$ cat src/rtl/pwq_activation.sv
// Piecewise-quadratic tanh/sigmoid unit: one sample per cycle, result 4 edges after accept.
// Global stall: the whole pipe, bubbles included, freezes while the output is held back.
module pwq_activation #(
  parameter int QN    = 6,
  parameter int QM    = 11,
  parameter int TAG_W = 4
) (
  input  logic             clk,
  input  logic             reset,
  input  logic             in_valid,
  output logic             in_ready,
  input  logic [QN+QM:0]   in_data,
  input  logic             in_mode,
  input  logic [TAG_W-1:0] in_tag,
  output logic             out_valid,
  input  logic             out_ready,
  output logic [QN+QM:0]   out_data,
  output logic [TAG_W-1:0] out_tag
);
  localparam int BW = QN + QM + 1;
  localparam int PW = 2 * BW + 1;
  localparam logic signed [BW:0] ONE   = (BW+1)'(1 << QM);
  localparam logic signed [BW:0] THREE = (BW+1)'(3 << QM);

  // Table coefficients are stored at QM = 11 and scaled up for finer formats.
  function automatic logic signed [BW:0] coef(input int c);
    return (BW+1)'(c) <<< (QM - 11);
  endfunction

  logic                    w_en;

  logic                    r0_vld, r0_mode;
  logic signed [BW-1:0]    r0_x;
  logic [TAG_W-1:0]        r0_tag;

  logic                    r1_vld, r1_mode;
  logic signed [BW-1:0]    r1_x;
  logic signed [BW:0]      r1_p2, r1_p1, r1_p0;
  logic [TAG_W-1:0]        r1_tag;

  logic                    r2_vld, r2_mode;
  logic signed [BW-1:0]    r2_x;
  logic signed [BW:0]      r2_m1, r2_p0;
  logic [TAG_W-1:0]        r2_tag;

  logic                    r3_vld, r3_mode;
  logic signed [BW:0]      r3_m2;
  logic [TAG_W-1:0]        r3_tag;

  logic                    r4_vld;
  logic [BW-1:0]           r4_dat;
  logic [TAG_W-1:0]        r4_tag;

  logic signed [BW-1:0]    w_xp;
  logic signed [BW:0]      w_xe;
  logic signed [BW:0]      w_p2, w_p1, w_p0;
  logic signed [PW-1:0]    w_prod1, w_prod2;
  logic signed [BW:0]      w_m1, w_m2;
  logic signed [BW:0]      w_t, w_sig;
  logic [BW-1:0]           w_res;

  assign w_en      = !(r4_vld && !out_ready);
  assign in_ready  = w_en;
  assign out_valid = r4_vld;
  assign out_data  = r4_dat;
  assign out_tag   = r4_tag;

  // Sigmoid reuses the tanh table on x/2.
  assign w_xp = r0_mode ? (r0_x >>> 1) : r0_x;
  assign w_xe = (BW+1)'(w_xp);

  always_comb begin
    w_p2 = '0;
    w_p1 = '0;
    w_p0 = '0;
    if (w_xe < -THREE) begin
      w_p0 = -ONE;
    end else if (w_xe < -ONE) begin
      w_p2 = coef(184);
      w_p1 = coef(953);
      w_p0 = coef(-815);
    end else if (w_xe[BW]) begin
      w_p2 = coef(647);
      w_p1 = coef(2220);
      w_p0 = coef(6);
    end else if (w_xe < ONE) begin
      w_p2 = coef(-649);
      w_p1 = coef(2223);
      w_p0 = coef(-7);
    end else if (w_xe < THREE) begin
      w_p2 = coef(-185);
      w_p1 = coef(953);
      w_p0 = coef(817);
    end else begin
      w_p0 = ONE;
    end
  end

  assign w_prod1 = PW'(r1_p2) * PW'(r1_x);
  assign w_m1    = (BW+1)'(w_prod1 >>> QM) + r1_p1;
  assign w_prod2 = PW'(r2_m1) * PW'(r2_x);
  assign w_m2    = (BW+1)'(w_prod2 >>> QM) + r2_p0;

  always_comb begin
    w_t = r3_m2;
    if (r3_m2 > ONE) begin
      w_t = ONE;
    end else if (r3_m2 < -ONE) begin
      w_t = -ONE;
    end
    w_sig = (ONE + w_t) >>> 1;
    w_res = r3_mode ? BW'(w_sig) : BW'(w_t);
  end

  always_ff @(posedge clk or posedge reset) begin
    if (reset) begin
      r0_vld <= 1'b0;
      r1_vld <= 1'b0;
      r2_vld <= 1'b0;
      r3_vld <= 1'b0;
      r4_vld <= 1'b0;
      r4_dat <= '0;
      r4_tag <= '0;
    end else if (w_en) begin
      r0_vld <= in_valid;
      r1_vld <= r0_vld;
      r2_vld <= r1_vld;
      r3_vld <= r2_vld;
      r4_vld <= r3_vld;
      if (r3_vld) begin
        r4_dat <= w_res;
        r4_tag <= r3_tag;
      end
    end
  end

  // Datapath needs no reset: every stage is qualified by its valid bit.
  always_ff @(posedge clk) begin
    if (w_en) begin
      if (in_valid) begin
        r0_x    <= in_data;
        r0_mode <= in_mode;
        r0_tag  <= in_tag;
      end
      r1_x    <= w_xp;
      r1_p2   <= w_p2;
      r1_p1   <= w_p1;
      r1_p0   <= w_p0;
      r1_mode <= r0_mode;
      r1_tag  <= r0_tag;
      r2_x    <= r1_x;
      r2_m1   <= w_m1;
      r2_p0   <= r1_p0;
      r2_mode <= r1_mode;
      r2_tag  <= r1_tag;
      r3_m2   <= w_m2;
      r3_mode <= r2_mode;
      r3_tag  <= r2_tag;
    end
  end

endmodule

$ cat config.mk
export PLATFORM = asap7
export DESIGN_NAME = pwq_activation
export DESIGN_NICKNAME = d
export VERILOG_FILES = /design/src/rtl/pwq_activation.sv
export SDC_FILE = /design/constraint.sdc
export NUM_CORES = 2
export LEC_CHECK = 0
export BUFFER_PORTS_ARGS = -buffer_cell BUFx2_ASAP7_75t_R
export CAP_MARGIN = 5
export CORE_MARGIN = 1
export CORE_UTILIZATION = 60
export CORNER = WC
export DETAILED_ROUTE_END_ITERATION = 10
export GPL_TIMING_DRIVEN = 0
export PLACE_DENSITY = 0.82
export SLEW_MARGIN = 10
export SYNTH_ARGS = -nofsm -noshare
export SYNTH_HDL_FRONTEND = slang
export SYNTH_SLANG_ARGS = --single-unit
$ cat constraint.sdc
# times in ps, capacitances in fF
create_clock -name clk -period 2430 [get_ports clk]
set_clock_uncertainty 15 [all_clocks]
set_input_delay 121.5 -clock clk [delete_from_list [all_inputs] [get_ports clk]]
set_output_delay 121.5 -clock clk [all_outputs]
set_load 0.5 [all_outputs]
==> impl_metrics.ini <==
[run_status]
status = completed

[finish]
fin_nets = 4007
fin_area_um2 = 417.0
final_cell_mix = INVx1 (725), NOR2x1 (495), FAx1 (407), BUFx2 (245), XNOR2x2 (228)
final_core_util_pct = 64.06
syn_to_final_growth_pct = 5.182
final_common_cell = INVx1
antenna_cells = 0
drive_gt1_share_pct = 32.85

[sta]
finalSetupTns_ps = 0
rsz0062_at_grt = no
tightestPinTransition_ps = 273.1
slew_headroom_pct = 14.65
max_freq_mhz = 473.6
finalHoldViolCount = 0
final.min_clock_period_ps = 2112
setup_viol = 0
timing.hold.ws_ps = 11.26
maxSlewViolCount = 0
post-route-period-util_pct = 86.90

[synth]
synth_seq_area_share_pct = 11.89
synth-main-ff-cell = DFFHQNx1
ys_seq_elements = 155
synth-xor-area-share_pct = 14.17
syn_area_um2 = 396.5
synth_comb_area_leader = simple AND/OR/NAND/NOR gates
synthArstFlopShare_pct = 14.19
yosysWarnings = 1
synth_cell_types = 49
avgSynthCellArea_um2 = 0.1139
synth-simple-area-share_pct = 24.93
syn_inst = 3481
synth_fa_ha_area_share_pct = 24.23
synth_compound_area_share_pct = 12.99

[clock_tree]
cts_setup_buffers = 0
clockBufferDepth = 2
cts-resized-gates = 0
clkSinkCount = 155
clk_latency_ps = 118
cts_buffers = 17
cts_htree_levels = 4
hold_buffers = 0
clk_root_buffer_cell = BUFx8
path_clk_slew_ps = 21
cts_tree = built

[setup_path]
crit_required_ps = 2504
critPathLaunchType = flop
critPathCaptureType = flop
critical_path_class = reg2reg
cpMaxStageDelayCell = FAx1
slowest_delay_ps = 165
crit_top_cell = FAx1
cp_data_arrival_time_ps = 2186
crit_fanout = 10

[drt]
drt-total-wl_um = 8502
vias = 27660
drc = 0
ant_nets = 0
wl_per_cell_um = 2.224
dr.pass1.iters = 4
viasPerCell = 7.236
drtIter0Drc = 706

[global_routing]
grt_pass1_vias = 26160
grt_pass1_wl_um = 13420
grt_use_total_pct = 13.62
grt_max_degree = 17
overflow = 0

[floorplanning]
die_w_um = 27.71
num_rows = 94
start_util_pct = 60.90
core_um2 = 651.0
die_h_um = 27.71
io_pins = 51
fp.dieArea_um2 = 767.6

[job]
drv_cap = 0

[placed_design]
place_hpwl_um = 7188
port_buffers = 50
globalplace.congestion = 0.6399
placed_cell_area_um2 = 408.2

[worst_hold_path]
hold_path.class = in2async
==> cells in the mapped netlist (all sizes together) (40+ instances only) <==
cell | n | area [µm²]
AND2 | 118 | 10.38
OR4 | 40 | 4.082
MAJ | 99 | 12.99
BUF | 200 | 14.83
NAND2 | 142 | 12.42
AOI21 | 43 | 5.016
NOR2 | 497 | 43.59
XOR2 | 120 | 19.25
OA211 | 55 | 6.415
AND3 | 52 | 4.549
INV | 727 | 31.89
OR2 | 130 | 11.37
AO21 | 133 | 11.66
OR3 | 71 | 6.226
DFFHQN | 133 | 38.78
FA | 407 | 83.08
OA21 | 98 | 10.00
XNOR2 | 230 | 36.92
==> registers in the layout (all words and copies together) (netlist names), 6 cells and up <==
name and flops:
r0_x 18, r3_m2 19, r1_x 18, out_data 13
r2_m1 19, r2_p0 7, r2_x 18, r1_p2 6
==> layout make-up <==
type | instances | area, µm²
clock buffers | 23 | 6.823
plain buffers | 200 | 14.83
clock inverters | 9 | 2.012
multi-input cells | 2398 | 302.6
tie cells | 22 | 0.9623
fillers | 3435 | 234.0
inverters | 727 | 31.89
well taps | 236 | 6.882
flip-flops and latches | 155 | 47.12
repair buffers | 52 | 3.907
==> metal layers <==
metal / vias up / wire (µm) / share of wire, % / global-route usage [%]
M1: 9872 / - / - / -
M2: 15660 / 2598 / 31 / 30.10
M3: 1950 / 4560 / 54 / 30.26
M4: 168 / 1134 / 13 / 3.216
M5: 7 / 190 / 2.2 / 2.123
M6: 2 / 11 / 0.13 / 0.04849
M7: - / 7 / 0.082 / 0.1020
==> worst max-delay path: cells and delay by family, from the launching register on <==
family / cells / cell delay [ps]
simple gates: 7 / 342
xor+xnor: 2 / 119
compound gates: 10 / 473
buf+inv: 7 / 415
fa+ha+maj: 6 / 613
flops: 1 / 93
==> per-stage QoR <==
stage / worst slack [ps] / cells
2_1_floorplan: 588.1 / 3502
3_3_place_gp: 351.7 / 3788
3_5_place_dp: 346.8 / 3790
4_1_cts: 331.4 / 3822
5_1_grt: 251.1 / 3822
6_report: 318.4 / 3822
==> worst paths after layout <==
kind / start / to / slack (ps) / cells past startpoint
hold / removal: reset / out_data[9] / 11 / 2
max in group asynchronous: reset / out_data[10] / 2289 / 3
min in group clk: in_data[3] / r0_x[3] / 21 / 2
setup reg to reg: r1_p2[17] / r2_m1[14] / 318 / 32
hold reg to reg: r1_tag[2] / r2_tag[2] / 53 / 1
setup / recovery: r1_p2[17] / r2_m1[14] / 318 / 32
==> logic make-up (layout without fill, tap and decap cells) <==
family          after synthesis  count (layout)
compound gates              444             444
other cells                   1              22
buf+inv                     927            1011
xor+xnor                    350             350
simple gates               1098            1098
fa+ha+maj                   506             506
flops                       155             155
Power is not shown: default switching activity piles up to over one toggle a cycle in this logic, so the estimate is an artifact.
